File: src/rtl/player_motion.sv
// Per-frame player update: turns button input into a new position and heading, with wall and bounds checks.
// Optional macro COLLISION_EN enables wall checks against the map ROM; without it only the bounds check applies.
module player_motion #(
    parameter int MAP_W         = 16,
    parameter int MAP_H         = 16,
    parameter int MAP_AW        = 8,
    parameter int CELL_SHIFT    = 4,
    parameter int MOVE_STEP     = 4,
    parameter int START_X       = 40,
    parameter int START_Y       = 40,
    parameter int START_HEADING = 0
) (
    input  logic                     clock50Mhz,
    input  logic                     reset,
    input  logic                     clock60hz,
    input  logic                     btn_fwd,
    input  logic                     btn_back,
    input  logic                     btn_left,
    input  logic                     btn_right,
    input  logic                     map_wall,
    output logic [MAP_AW-1:0]        map_addr,
    output logic signed [12:0]       playerX,
    output logic signed [12:0]       playerY,
    output logic signed [9:0]        angle_X,
    output logic signed [9:0]        angle_Y,
    output logic                     update_valid
);

    typedef enum logic [2:0] {
        S_IDLE, S_TURN, S_CALC, S_CHKX, S_WAITX, S_CHKY, S_WAITY, S_DONE
    } state_t;

    localparam logic signed [12:0] X_LIM  = 13'(MAP_W << CELL_SHIFT);
    localparam logic signed [12:0] Y_LIM  = 13'(MAP_H << CELL_SHIFT);
    localparam logic signed [12:0] STEP   = 13'(MOVE_STEP);
    localparam logic signed [12:0] HALF   = 13'sd64;

    // Q1.7 cosine over the first quadrant, index k = 0..16 in 5.625 degree steps
    function automatic logic signed [8:0] quarter(input logic [4:0] k);
        case (k)
            5'd0:    return 9'sd128;
            5'd1:    return 9'sd127;
            5'd2:    return 9'sd126;
            5'd3:    return 9'sd122;
            5'd4:    return 9'sd118;
            5'd5:    return 9'sd113;
            5'd6:    return 9'sd106;
            5'd7:    return 9'sd99;
            5'd8:    return 9'sd91;
            5'd9:    return 9'sd81;
            5'd10:   return 9'sd71;
            5'd11:   return 9'sd60;
            5'd12:   return 9'sd49;
            5'd13:   return 9'sd37;
            5'd14:   return 9'sd25;
            5'd15:   return 9'sd13;
            default: return 9'sd0;
        endcase
    endfunction

    function automatic logic signed [8:0] cos_lut(input logic [5:0] h);
        logic [4:0] m;
        m = {1'b0, h[3:0]};
        case (h[5:4])
            2'd0:    return quarter(m);
            2'd1:    return -quarter(5'd16 - m);
            2'd2:    return -quarter(m);
            default: return quarter(5'd16 - m);
        endcase
    endfunction

    function automatic logic signed [9:0] deg_int(input logic [5:0] h);
        logic [11:0] t;
        t = 12'(h) * 12'd45;
        return 10'(t >> 3);
    endfunction

    function automatic logic signed [9:0] deg_frac(input logic [5:0] h);
        logic [14:0] t;
        t = 15'(h) * 15'd320;
        return {1'b0, t[8:0]};
    endfunction

    state_t state, state_next;
    logic   phase;
    logic   [2:0] sync;
    logic   tick;

    logic do_turn, do_prod, do_delta, do_chkx, do_accx, do_chky, do_accy, do_commit;

    logic [5:0]        heading;
    logic signed [12:0] pos_x, pos_y, prod_x, prod_y, dx, dy;
    logic signed [12:0] cand_x, cand_y, cos_e, sin_e;
    logic signed [8:0]  cos_v, sin_v;
    logic               blk_x, blk_y, oob_x, oob_y, wall_hit;
    logic [5:0]         turn;

    // Sync flops reset high so a level already high at reset release is not taken as an edge
    always_ff @(posedge clock50Mhz) begin
        if (reset) sync <= 3'b111;
        else       sync <= {sync[1:0], clock60hz};
    end
    assign tick = sync[1] & ~sync[2];

    always_ff @(posedge clock50Mhz) begin
        if (reset) begin
            state <= S_IDLE;
            phase <= 1'b0;
        end else begin
            state <= state_next;
            phase <= (state_next == state) ? ~phase : 1'b0;
        end
    end

    // CALC, WAITX and WAITY take two cycles each, fixing the pass at 11 cycles after the tick
    always_comb begin
        state_next = state;
        case (state)
            S_IDLE:  if (tick) state_next = S_TURN;
            S_TURN:  state_next = S_CALC;
            S_CALC:  if (phase) state_next = S_CHKX;
            S_CHKX:  state_next = S_WAITX;
            S_WAITX: if (phase) state_next = S_CHKY;
            S_CHKY:  state_next = S_WAITY;
            S_WAITY: if (phase) state_next = S_DONE;
            S_DONE:  state_next = S_IDLE;
            default: state_next = S_IDLE;
        endcase
    end

    always_comb begin
        do_turn   = 1'b0;
        do_prod   = 1'b0;
        do_delta  = 1'b0;
        do_chkx   = 1'b0;
        do_accx   = 1'b0;
        do_chky   = 1'b0;
        do_accy   = 1'b0;
        do_commit = 1'b0;
        case (state)
            S_TURN:  do_turn   = 1'b1;
            S_CALC:  begin do_prod = ~phase; do_delta = phase; end
            S_CHKX:  do_chkx   = 1'b1;
            S_WAITX: do_accx   = phase;
            S_CHKY:  do_chky   = 1'b1;
            S_WAITY: do_accy   = phase;
            S_DONE:  do_commit = 1'b1;
            default: ;
        endcase
    end

    assign turn  = (btn_right & ~btn_left) ? 6'd1 :
                   (btn_left & ~btn_right) ? 6'h3f : 6'd0;
    assign cos_v = cos_lut(heading);
    assign sin_v = cos_lut(heading - 6'd16);
    assign cos_e = {{4{cos_v[8]}}, cos_v};
    assign sin_e = {{4{sin_v[8]}}, sin_v};

    assign cand_x = pos_x + dx;
    assign cand_y = pos_y + dy;
    assign oob_x  = cand_x[12] || (cand_x >= X_LIM);
    assign oob_y  = cand_y[12] || (cand_y >= Y_LIM);

`ifdef COLLISION_EN
    localparam logic signed [12:0] ROW_W = 13'(MAP_W);
    logic signed [12:0] addr_x_full, addr_y_full;

    // X probe uses the old row; Y probe uses the already-settled X column
    assign addr_x_full = (pos_y >>> CELL_SHIFT) * ROW_W + (cand_x >>> CELL_SHIFT);
    assign addr_y_full = (cand_y >>> CELL_SHIFT) * ROW_W + (pos_x >>> CELL_SHIFT);
    assign wall_hit    = map_wall;

    always_ff @(posedge clock50Mhz) begin
        if (reset)                 map_addr <= '0;
        else if (do_chkx && !oob_x) map_addr <= MAP_AW'(addr_x_full);
        else if (do_chky && !oob_y) map_addr <= MAP_AW'(addr_y_full);
    end
`else
    logic unused_map_wall;
    assign unused_map_wall = map_wall;
    assign wall_hit        = 1'b0;
    assign map_addr        = '0;
`endif

    always_ff @(posedge clock50Mhz) begin
        if (reset) begin
            heading      <= 6'(START_HEADING);
            pos_x        <= 13'(START_X);
            pos_y        <= 13'(START_Y);
            prod_x       <= '0;
            prod_y       <= '0;
            dx           <= '0;
            dy           <= '0;
            blk_x        <= 1'b0;
            blk_y        <= 1'b0;
            playerX      <= 13'(START_X);
            playerY      <= 13'(START_Y);
            angle_X      <= deg_int(6'(START_HEADING));
            angle_Y      <= deg_frac(6'(START_HEADING));
            update_valid <= 1'b0;
        end else begin
            update_valid <= do_commit;
            if (do_turn) heading <= heading + turn;
            if (do_prod) begin
                if (btn_fwd & ~btn_back) begin
                    prod_x <= cos_e * STEP;
                    prod_y <= sin_e * STEP;
                end else if (btn_back & ~btn_fwd) begin
                    prod_x <= -(cos_e * STEP);
                    prod_y <= -(sin_e * STEP);
                end else begin
                    prod_x <= '0;
                    prod_y <= '0;
                end
            end
            if (do_delta) begin
                dx <= (prod_x + HALF) >>> 7;
                dy <= (prod_y + HALF) >>> 7;
            end
            if (do_chkx) blk_x <= oob_x;
            if (do_accx && !blk_x && !wall_hit) pos_x <= cand_x;
            if (do_chky) blk_y <= oob_y;
            if (do_accy && !blk_y && !wall_hit) pos_y <= cand_y;
            if (do_commit) begin
                playerX <= pos_x;
                playerY <= pos_y;
                angle_X <= deg_int(heading);
                angle_Y <= deg_frac(heading);
            end
        end
    end

endmodule

File: config.mk
export PLATFORM = asap7
export DESIGN_NAME = player_motion
export DESIGN_NICKNAME = d
export VERILOG_FILES = /design/src/rtl/player_motion.sv
export SDC_FILE = /design/constraint.sdc
export NUM_CORES = 1
export LEC_CHECK = 0
export ABC_AREA = 1
export BUFFER_PORTS_ARGS = -buffer_cell BUFx4_ASAP7_75t_R
export CORE_MARGIN = 2
export CORE_UTILIZATION = 60
export CORNER = TC
export CTS_CLUSTER_DIAMETER = 10
export DETAILED_ROUTE_END_ITERATION = 6
export PLACE_DENSITY = 0.93
export SETUP_SLACK_MARGIN = 20.0
export SYNTH_ARGS = -nofsm -noshare
export SYNTH_HDL_FRONTEND = slang
export SYNTH_SLANG_ARGS = --single-unit
File: constraint.sdc
# times in ps, capacitances in fF
create_clock -name clock50Mhz -period 885 [get_ports clock50Mhz]
set_input_delay 177 -clock clock50Mhz [delete_from_list [all_inputs] [get_ports clock50Mhz]]
set_output_delay 177 -clock clock50Mhz [all_outputs]
set_load 1 [all_outputs]
### Yosys cells after proc, flatten, opt, wreduce, memory -nomap -nowiden

Memories as Yosys holds them, arrays and structs flattened. A register that Yosys moved wholly into a read port is not among the register bits.
Index checks and enable logic that the tools add are counted.

* reduce and logical (&&, ||, !) cells: 10
* bitwise operators: 12
* eq/ne operators: 12
* divide/modulo/power cells: 0
* mux-type cells: 33
* add/sub/neg operators: 14
* magnitude comparators: 2
* shifts and indexed selects: 0
* multiply operators: 2

Operator list (number)
* $mux 9: 8
* $pmux 9 s3: 2
* $mux 13: 4
* $neg 9->9: 4
* $add 13x6->13: 2
* $add 13x8->13 const B: 2
* $ge 13x10->1 const B: 2
* $neg 11->13: 2
* $pmux 3 s8: 1
* $mux 4: 4
* $eq 3x3->1 const B: 4
* $mul 6x6->12 const B: 1
* $mux 3: 4
* $mux 6: 2
* $sub 5x4->5 const A: 2
* $mux 1: 8
* $not 1->1: 7
* $add 6x6->6: 1
* $eq 3x2->1 const B: 2
* $mul 6x3->3 const B: 1
* $sub 6x5->6 const B: 1
* $and 1x1->1: 5
* $eq 2x1->1 const B: 2
* $eq 2x2->1 const B: 2
* other kinds (8): 12

* RAM bits: 0
* output and inout bits: 55
* bits in read-only memories: 1024
* word-level logic and storage cells: 110
* memories: 8
* latch bits: 0
* register bits after elaboration: 118
* input bits: 8

Memory list
* (name not given): depth 16, bits a word 8, rd ports 1, clocked after memory_dff 0, write ports 0, RTL line 40 `case (k)`
* (name not given): depth 16, bits a word 8, rd ports 1, clocked after memory_dff 0, write ports 0, RTL line 40
* (name not given): depth 16, bits a word 8, rd ports 1, clocked after memory_dff 0, write ports 0, RTL line 40
* (name not given): depth 16, bits a word 8, rd ports 1, clocked after memory_dff 0, write ports 0, RTL line 40
* (name not given): depth 16, bits a word 8, rd ports 1, clocked after memory_dff 1, write ports 0, RTL line 40
* (name not given): depth 16, bits a word 8, rd ports 1, clocked after memory_dff 0, write ports 0, RTL line 40
* 2 more memories

### Depth between registers and ports, before layout

Gate-level depths: netlist (run 1).
An unclocked memory read counts as a cell.

* depth after elaboration: 10
* gate-level depth with buffers: 18
* gate-level depth less buffers: 17

### Least setup slack after synthesis (run 1)

OpenSTA, ideal clock, no wires.

* path type: reg-to-reg
* from: register heading[5]
* to: register angle_X[7]
* clock period less this slack: 550.5 ps
* required time: 864.7 ps
* arrival time: 530.2 ps
* setup time: 20.3 ps
* slack: 334.5 ps
* cell stages (with the launch flop): 15
* path buffers: 1
* path through: DFFHQNx1 -> BUFx2 -> INVx1 -> FAx1 -> XNOR2x2 -> FAx1 -> INVx1 -> AO21x1 -> OA211x2 -> AO21x1 -> FAx1 -> INVx1 -> FAx1 -> FAx1 -> AO22x1

* cells in the longest elaborated chain, start to end: 1

Ends and longest elaborated chain
* start: declaration: RTL line 91 `logic [5:0] heading;`
* start signal: assignment: RTL line 187 `heading <= 6'(START_HEADING);`
* start signal: assignment: RTL line 203 `if (do_turn) heading <= heading + turn;`
* $mul 6x6->12: RTL line 74 `t = 12'(h) * 12'd45;`
* end signal: assignment: RTL line 198 `angle_X <= deg_int(6'(START_HEADING));`
* end signal: assignment: RTL line 227 `angle_X <= deg_int(heading);`
* end: declaration: RTL line 24 `output logic signed [9:0] angle_X,`

Every way passes these cells.
A chain may end at the register's enable or synchronous reset.

### Worst setup path in the final report (run 1)

* from: register heading[3]
* to: register angle_X[7]

The elaborated chain is that of the path after synthesis.

==> flow_metrics.tcl, run 1 <==
set metrics [dict create \
    status "completed" \
    ys.warnings.count 1 \
    grt_pass1_wl_mm 2.82 \
    wl_per_cell_um 1.72 \
    max_cap_viol_count 0 \
    synth_ff_type "DFFHQNx1" \
    clock.fmax_ghz 1.62 \
    path_cells "INVx1, FAx1, XNOR2x2, FAx1, INVx1, AO21x1, OA211x2, AO21x1, FAx1, INVx1, FAx1, FAx1, AO22x1" \
    final_core_util_pct 65.8 \
    insertion_delay_ps 71 \
    hp-class "flop to flop" \
    cp_slowest_stage_delay_ps 104 \
    grt_pass1_vias 6293 \
    grt-ovfl-total 0 \
    crit_buf_inv 3 \
    finalWirelength_mm 1.64 \
    path_class "flop to flop" \
    rsz0062_at_grt "false" \
    period_needed_ps 619 \
    yosysSeqAreaShare_pct 31.8 \
    port_buffers 45 \
    synthTopCellsByArea "DFFHQNx1, INVx1, OA21x2" \
    h-tree-depth 3 \
    drtAntennaViolNets 0 \
    yosysTopAreaCell "DFFHQNx1" \
    grt.total_usage_pct 7.27 \
    critPathRequiredTime_ps 941 \
    slew_viol_final 0 \
    first_iter_violations 162 \
    ys_ff_latch 110 \
    leakage_nw 109 \
    coreArea_um2 164 \
    finalCritPeriodShare_pct 69.9 \
    grt_max_degree 40 \
    ir_drop_uv 1080 \
    hold_buffers 0 \
    async_flop_share_pct 0 \
    synth.most_common_cell "INVx1" \
    critPathLaunchType "flop" \
    die_y_um 17.0 \
    via_per_inst 6.84 \
    ys_top_cells_by_count "INVx1, DFFHQNx1, AO21x1" \
    row_count 47 \
    setup_slack_ps 266 \
    syn_area_um2 101 \
    yosysTopAreaCellShare_pct 31.8 \
    end_kind "flop" \
    clkSinkCount 110 \
    ctsLongestPathBuffers 2 \
    vias 6547 \
    synth_area_per_cell_um2 0.121 \
    routabilityCongestion 0.544 \
    fin_nets 881 \
    worst_pin_slew_ps 243 \
    ios 63 \
    drc 0 \
    critPathSlowestCell "DFFHQNx1" \
    finalSetupViolations 0 \
    synthCells 832 \
    cts_tree "built" \
    diodes 0 \
    fp.dieArea_um2 288 \
    worstPathMaxFanout 12 \
    place_ws_ps 280 \
    hold_viol 0 \
    crit_family "adder cells" \
    start_util_pct 61.6 \
    die_w_um 17.0 \
    ctsRootBufferMaster "BUFx4" \
    post_cts_resized 0 \
    layout-drive-gt1-share_pct 27.5 \
    numCtsBuffers 9 \
    area_delta_synth_final_pct 6.91 \
    crit_top_cell "FAx1" \
    clk_pin_slew_worst_paths_ps 35 \
    cp_data_arrival_time_ps 675 \
    final.fill_count 777 \
    synth_cell_type_count 39 \
    powerDensity_nw_per_um2 2510 \
    slew_headroom_pct 24.2 \
    fin_worst_skew_ps 7.27 \
    tns_ps 0 \
    postCtsSetupBuffers 0 \
    dr.pass1.iters 4 \
    hpwl_mm 1.25 \
]
==> stage by stage <==
step	std cells	area [µm²]	power [mW]	hold WS [ps]
6_report	957	108	0.271	42.7
5_1_grt	957	108	0.277	42.9
4_1_cts	957	108	0.271	43.1
3_5_place_dp	941	105	0.186	48.7
3_3_place_gp	940	105	0.185	48.5
2_1_floorplan	847	101	0.185	45.7
==> sequential cells by signal (all words and copies together), names as in the netlist, 5 cells and up, named ones only <==
signal   flops
prod_x       5
dy           6
playerY     13
pos_x       13
dx           6
prod_y       5
pos_y       13
heading      6
angle_X      9
playerX     13
==> path summary, 6_finish.rpt <==
check                                 from          to  slack, ps  cells past startpoint
worst max-delay path            heading[3]  angle_X[7]        266                     13
worst min-delay path               sync[0]     sync[1]         43                      1
worst max register to register  heading[3]  angle_X[7]        266                     13
worst min register to register     sync[0]     sync[1]         43                      1
==> power by group <==
part / switching (mW) / internal (mW) / leakage (nW)
logic: 0.0174 / 0.0113 / 82.0
registers: 0.00213 / 0.148 / 24.0
clock network: 0.0538 / 0.0376 / 2.71
==> cell families after synthesis <==
family,share of synthesized area [%]
AOI/OAI and AO/OA,28.1
xor gates and xnor gates,8.46
adders and majority gates,3.04
buffers and inverters,10.9
DFF,31.8
other,0.0434
and+or+nand+nor,17.7
==> routing by layer <==
layer  wire, µm  global-route usage, %  share of wire [%]  up-vias
M7            0                      0                  0        -
M6            0                      0                  0        0
M5           46                   1.66                2.8        0
M4          114                   1.87                6.9       57
M3          873                   16.1                 53      306
M2          608                   15.3                 37     3524
M1            -                      -                  -     2660
==> placed cells by master, fill, tap and decap left out, types with 2 or more instances in the layout <==
cell,instances
AO21x2,2
AO32x1,6
AO22x1,32
AND3x1,15
AOI22x1,5
OAI22x1,3
AOI21x1,49
FAx1,15
NAND2x1,51
NAND3x1,4
DFFHQNx1,110
NOR2x1,60
OAI21x1,31
AO21x1,63
INVx1,149
NAND2x2,7
TIELOx1,16
OR2x2,3
XNOR2x2,16
BUFx4f,2
XOR2x2,35
OR3x1,8
AND2x2,29
NOR2x2,4
NOR3x1,2
CKINVDCx6p67,2
OA211x2,9
BUFx4,54
AND4x1,2
AND5x1,2
INVx2,7
OA21x2,60
==> area by class of cell <==
cell class	instances	area, µm²	area share, %
sequential	110	32.1	29.8
tap	94	2.74	2.54
multi-input combinational	517	57.7	53.5
inverter	157	7.00	6.49
timing repair buffer	47	4.83	4.48
tie	16	0.700	0.649
clock inverter	4	1.14	1.06
clock buffer	12	1.59	1.47
(Power assumes the default switching activity.)
==> run 2, diff against run 1 <==
CORE_UTILIZATION = 55   (was 60)
PLACE_DENSITY = 0.9   (was 0.93)
clock period = 530 ps   (was 885 ps; I/O delays follow)
==> run 2 against run 1 <==
Hold slack improved by 3.2 ps. Via count increased by 2.9%. Clock power rose by 62%. Setup slack worse by 240 ps. Critical path type unchanged. Combinational power up 80%. Die area up 6.9%. Power is 66% higher. Sequential share of layout area shrank 0.65 points. Largest cell class unchanged.
==> flow_metrics.tcl, run 2 (synthesis results as in run 1) <==
set metrics [dict create \
    status "completed" \
    finalWirelength_mm 1.72 \
    layout_common_cells "INVx1, DFFHQNx1, AO21x1, NOR2x1, OA21x2" \
    p_int_uw 327 \
    end_kind "flop" \
    drc 0 \
    grt_max_degree 35 \
    leakage_nw 114 \
    place_ws_ps 3.42 \
    cts_tree "built" \
    path_cells "XOR2x2, FAx1, XNOR2x2, FAx1, INVx1, AO21x1, OA211x2, AO21x1, FAx1, INVx1, FAx1, FAx1, AO21x1, AO22x1" \
    ios 63 \
    rsz0062_at_grt "true" \
    cp_slowest_stage_delay_ps 72 \
    path_class "flop to flop" \
    worstPathMaxFanout 3 \
    clock.fmax_ghz 1.99 \
    r2r-start "heading[2]" \
    power_frac_seq_pct 55.6 \
    hp-class "flop to flop" \
    fin_total_pwr_uw 450 \
    critPathLaunch "heading[2]" \
    dr_wl_m3_um 906 \
    crit_top_cell "FAx1" \
    pwr-share-clk_pct 32.9 \
    crit_cells 14 \
    final_common_cell "INVx1" \
    endpoint "angle_X[8]" \
    diodes 0 \
    critPathRequiredTime_ps 597 \
    r2r_slack_ps 27 \
    vias 6739 \
    critPathLaunchType "flop" \
    area_delta_synth_final_pct 9.42 \
    clk_pin_slew_worst_paths_ps 33 \
    layout-drive-gt1-share_pct 30.3 \
    finalCritPeriodShare_pct 94.9 \
    hpwl_mm 1.29 \
    coreArea_um2 178 \
    wl_m4_um 157 \
    port_buffers 45 \
    power.switching_uw 123 \
    powerDensity_nw_per_um2 4080 \
    die_w_um 17.5 \
    dp_cells 956 \
    drtAntennaViolNets 0 \
    slew_viol_final 0 \
    fin_nets 907 \
    grt.total_usage_pct 6.87 \
    grt_pass1_vias 6276 \
    grt_pass1_wl_mm 2.82 \
    crit_buf_inv 2 \
    wl_m2_um 613 \
    critPathSlowestCell "DFFHQNx2" \
    timing.rr.end "angle_X[8]" \
    ctsLongestPathBuffers 2 \
    row_count 49 \
    numCtsBuffers 9 \
    ctsRootBufferMaster "BUFx4" \
    cp_data_arrival_time_ps 570 \
    dpl_cell_area_um2 106 \
    final_cells 987 \
    first_iter_violations 140 \
    fin_worst_skew_ps 6.41 \
    worst_pin_slew_ps 144 \
    ir_drop_uv 1720 \
    via_per_inst 6.83 \
    start_util_pct 56.7 \
    crit_family "adder cells" \
    routabilityCongestion 0.553 \
    switching_share_pct 27.3 \
    fin_area_um2 110 \
    worstRegToRegCells 14 \
    max_cap_viol_count 0 \
    hold_viol 0 \
    die_y_um 17.5 \
    dr.max_layer_used "M5" \
    setup_slack_ps 27.1 \
    clkSinkCount 110 \
    slew_headroom_pct 55.0 \
    h-tree-depth 3 \
    wl_per_cell_um 1.74 \
    tns_ps 0 \
    pwr-share-comb_pct 11.5 \
    dr.pass1.iters 4 \
    hold_buffers 0 \
    fp.dieArea_um2 308 \
    grt-ovfl-total 0 \
    finalSetupViolations 0 \
    period_needed_ps 503 \
    insertion_delay_ps 71 \
]
## run 2: cell types whose count changed in the layout (fill, tap and decap cells not counted), sizes merged
cell / delta
BUF: +25
INV: +1
## run 2: worst register-to-register path: stages (launching register included)
cell and delay (ps):
DFFHQNx2 72, XOR2x2 46, FAx1 59, XNOR2x2 49, FAx1 25, INVx1 17, AO21x1 23, OA211x2 34
AO21x1 26, FAx1 22, INVx1 18, FAx1 34, FAx1 24, AO21x1 26, AO22x1 25
## run 2: layer usage
metal | track usage [%] | up-vias
M1 | - | 2711
M2 | 14.3 | 3654
M3 | 15.0 | 323
M4 | 2.45 | 51
M5 | 1.37 | 0
M6 | 0 | 0
M7 | 0 | -
## run 2: worst min-delay path by stage
stage / from / slack, ps / to / cells past startpoint
2_1_floorplan: sync[0] / 46 / sync[1] / 1
3_3_place_gp: sync[0] / 46 / sync[1] / 1
3_5_place_dp: sync[0] / 46 / sync[1] / 1
4_1_cts: sync[0] / 46 / sync[1] / 1
5_1_grt: sync[0] / 49 / sync[1] / 1
6_report: sync[0] / 46 / sync[1] / 1
## run 2: final cells by class
cell class / count / area, µm²
fill: 870 / 67.6
multi-input combinational: 517 / 57.8
sequential: 110 / 32.1
timing repair buffer: 73 / 7.14
inverter: 157 / 7.04
tap: 98 / 2.86
clock buffer: 11 / 1.43
clock inverter: 5 / 1.20
tie: 16 / 0.700
## run 2: what timing repair did
item                       in CTS  in global routing
cloned                          0                  1
setup endpoints to repair       3                  3
pin swaps                       4                  7
setup buffers                   6                  8
gates resized for setup         2                  3
## run 2: per-stage QoR
step                      util (%)  hold slack, ps
after floorplan                  -            45.7
after global placement        59.7            46.2
after detailed placement      59.7            46.3
after CTS                     61.5            46.0
after global routing          62.0            48.8
final                         62.0            45.9
## run 2: power by group through the flow
stage | Clock [mW] | Sequential (mW) | Combinational, mW
final | 0.148 | 0.250 | 0.0517
after global routing | 0.157 | 0.250 | 0.0546
after CTS | 0.150 | 0.250 | 0.0504
after detailed placement | 0 | 0.261 | 0.0495
after global placement | 0 | 0.261 | 0.0488
after floorplan | 0 | 0.261 | 0.0471
==> run 3, diff against run 2 <==
CORE_MARGIN = 1.5   (was 2)
CORE_UTILIZATION = 60   (was 55)
PLACE_DENSITY = 0.93   (was 0.9)
clock period = 610 ps   (was 530 ps; I/O delays follow)
==> run 3 against run 2 <==
Sequential share of layout area increased by 0.70 points. Sequential cell count unchanged. Global-route usage increased by 1.1 points.
==> flow_metrics.tcl, run 3 (synthesis results as in run 1) <==
set metrics [dict create \
    status "completed" \
    rsz0062_at_grt "false" \
    ir_drop_uv 1350 \
    grt.total_usage_pct 7.94 \
    place_ws_ps 73.6 \
    ctsRootBufferMaster "BUFx4" \
    h-tree-depth 3 \
    port_buffers 45 \
    first_iter_violations 121 \
    setup_slack_ps 72.6 \
    fp.dieArea_um2 255 \
    die_y_um 16.0 \
    ios 63 \
    whs_ps 42.8 \
    powerDensity_nw_per_um2 3530 \
    final_cells 964 \
    hp-start "sync[0]" \
    diodes 0 \
    grt_max_degree 40 \
    dp_cells 949 \
    wl_m2_um 602 \
    dr_wl_m3_um 851 \
    clk_pin_slew_worst_paths_ps 31 \
    leakage_nw 110 \
    hold_viol 0 \
    critPathLaunchType "flop" \
    final_common_cell "INVx1" \
    grt_pass1_vias 6342 \
    drtAntennaViolNets 0 \
    ctsLongestPathBuffers 2 \
    post_cts_resized 0 \
    die_w_um 16.0 \
    slew_headroom_pct 19.1 \
    hold_path_depth 1 \
    finalWirelength_mm 1.63 \
    fin_total_pwr_uw 379 \
    path_class "flop to flop" \
    wl_m4_um 123 \
    start_util_pct 61.6 \
    layout-drive-gt1-share_pct 28.0 \
    grt_pass1_wl_mm 2.81 \
    wl_per_cell_um 1.69 \
    fin_worst_skew_ps 5.85 \
    worstPathMaxFanout 5 \
    grt-ovfl-total 0 \
    drc 0 \
    layout_common_cells "INVx1, DFFHQNx1, AO21x1, NOR2x1, OA21x2" \
    row_count 47 \
    clock.fmax_ghz 1.86 \
    slew_viol_final 0 \
    via_per_inst 6.93 \
    r2r-start "heading[1]" \
    clkSinkCount 110 \
    worst_pin_slew_ps 259 \
    timing.rr.end "angle_X[8]" \
    coreArea_um2 164 \
    insertion_delay_ps 68 \
    fin_nets 889 \
    hpwl_mm 1.26 \
    tns_ps 0 \
    final_core_util_pct 65.7 \
    routabilityCongestion 0.533 \
    cts_tree "built" \
    hp-class "flop to flop" \
    cp_data_arrival_time_ps 601 \
    hold_buffers 0 \
    worstRegToRegCells 17 \
    end_kind "flop" \
    area_delta_synth_final_pct 6.75 \
    vias 6682 \
    max_cap_viol_count 0 \
    hold_path_end "sync[1]" \
    postCtsSetupBuffers 0 \
    numCtsBuffers 9 \
    period_needed_ps 537 \
    r2r_slack_ps 73 \
    finalCritPeriodShare_pct 88.1 \
    fin_area_um2 108 \
    dr.pass1.iters 3 \
    critPathRequiredTime_ps 673 \
    dpl_cell_area_um2 106 \
    finalSetupViolations 0 \
]
-- run 3: cell types whose count changed in the layout (fill, tap and decap cells not counted), sizes merged --
cell     before  now
BUF          84   68
CKINVDC       3    0
-- run 3: worst max-delay path, stage by stage, from the launching register on --
cell      delay [ps]
DFFHQNx1          79
NAND2x2           34
INVx1             19
NOR2x1            20
INVx1             21
FAx1              62
INVx1             21
NOR2x1            20
NOR2x1            16
INVx1             15
OA211x2           40
AO21x1            26
FAx1              21
INVx1             19
FAx1              37
FAx1              28
AO21x1            27
AO22x1            25
-- run 3: area by class of cell --
class,instances,area [µm²]
inverter,157,7.00
tie,16,0.700
timing repair buffer,55,5.64
clock inverter,2,0.175
sequential,110,32.1
fill,807,56.2
multi-input combinational,517,57.7
tap,94,2.74
clock buffer,13,1.57
-- run 3: metal layers --
metal	share of wire [%]	vias up	track usage, %
M1	-	2674	-
M2	37	3645	17.3
M3	52	305	17.1
M4	7.6	58	1.55
M5	3.2	0	2.35
M6	0	0	0
M7	0	-	0
-- run 3: worst max-delay path by stage --
stage | slack (ps) | startpoint | to
2_1_floorplan | 60 | heading[5] | angle_X[7]
3_3_place_gp | 83 | heading[1] | angle_X[7]
3_5_place_dp | 74 | heading[1] | angle_X[7]
4_1_cts | 71 | heading[1] | angle_X[8]
5_1_grt | 50 | heading[1] | angle_X[7]
6_report | 73 | heading[1] | angle_X[8]
-- run 3: power by group --
| group | internal [mW] | total [mW] | switching, mW |
|---|---|---|---|
| Combinational | 0.0170 | 0.0434 | 0.0263 |
| Clock | 0.0496 | 0.118 | 0.0688 |
| Sequential | 0.215 | 0.218 | 0.00227 |
| Total | 0.282 | 0.379 | 0.0974 |
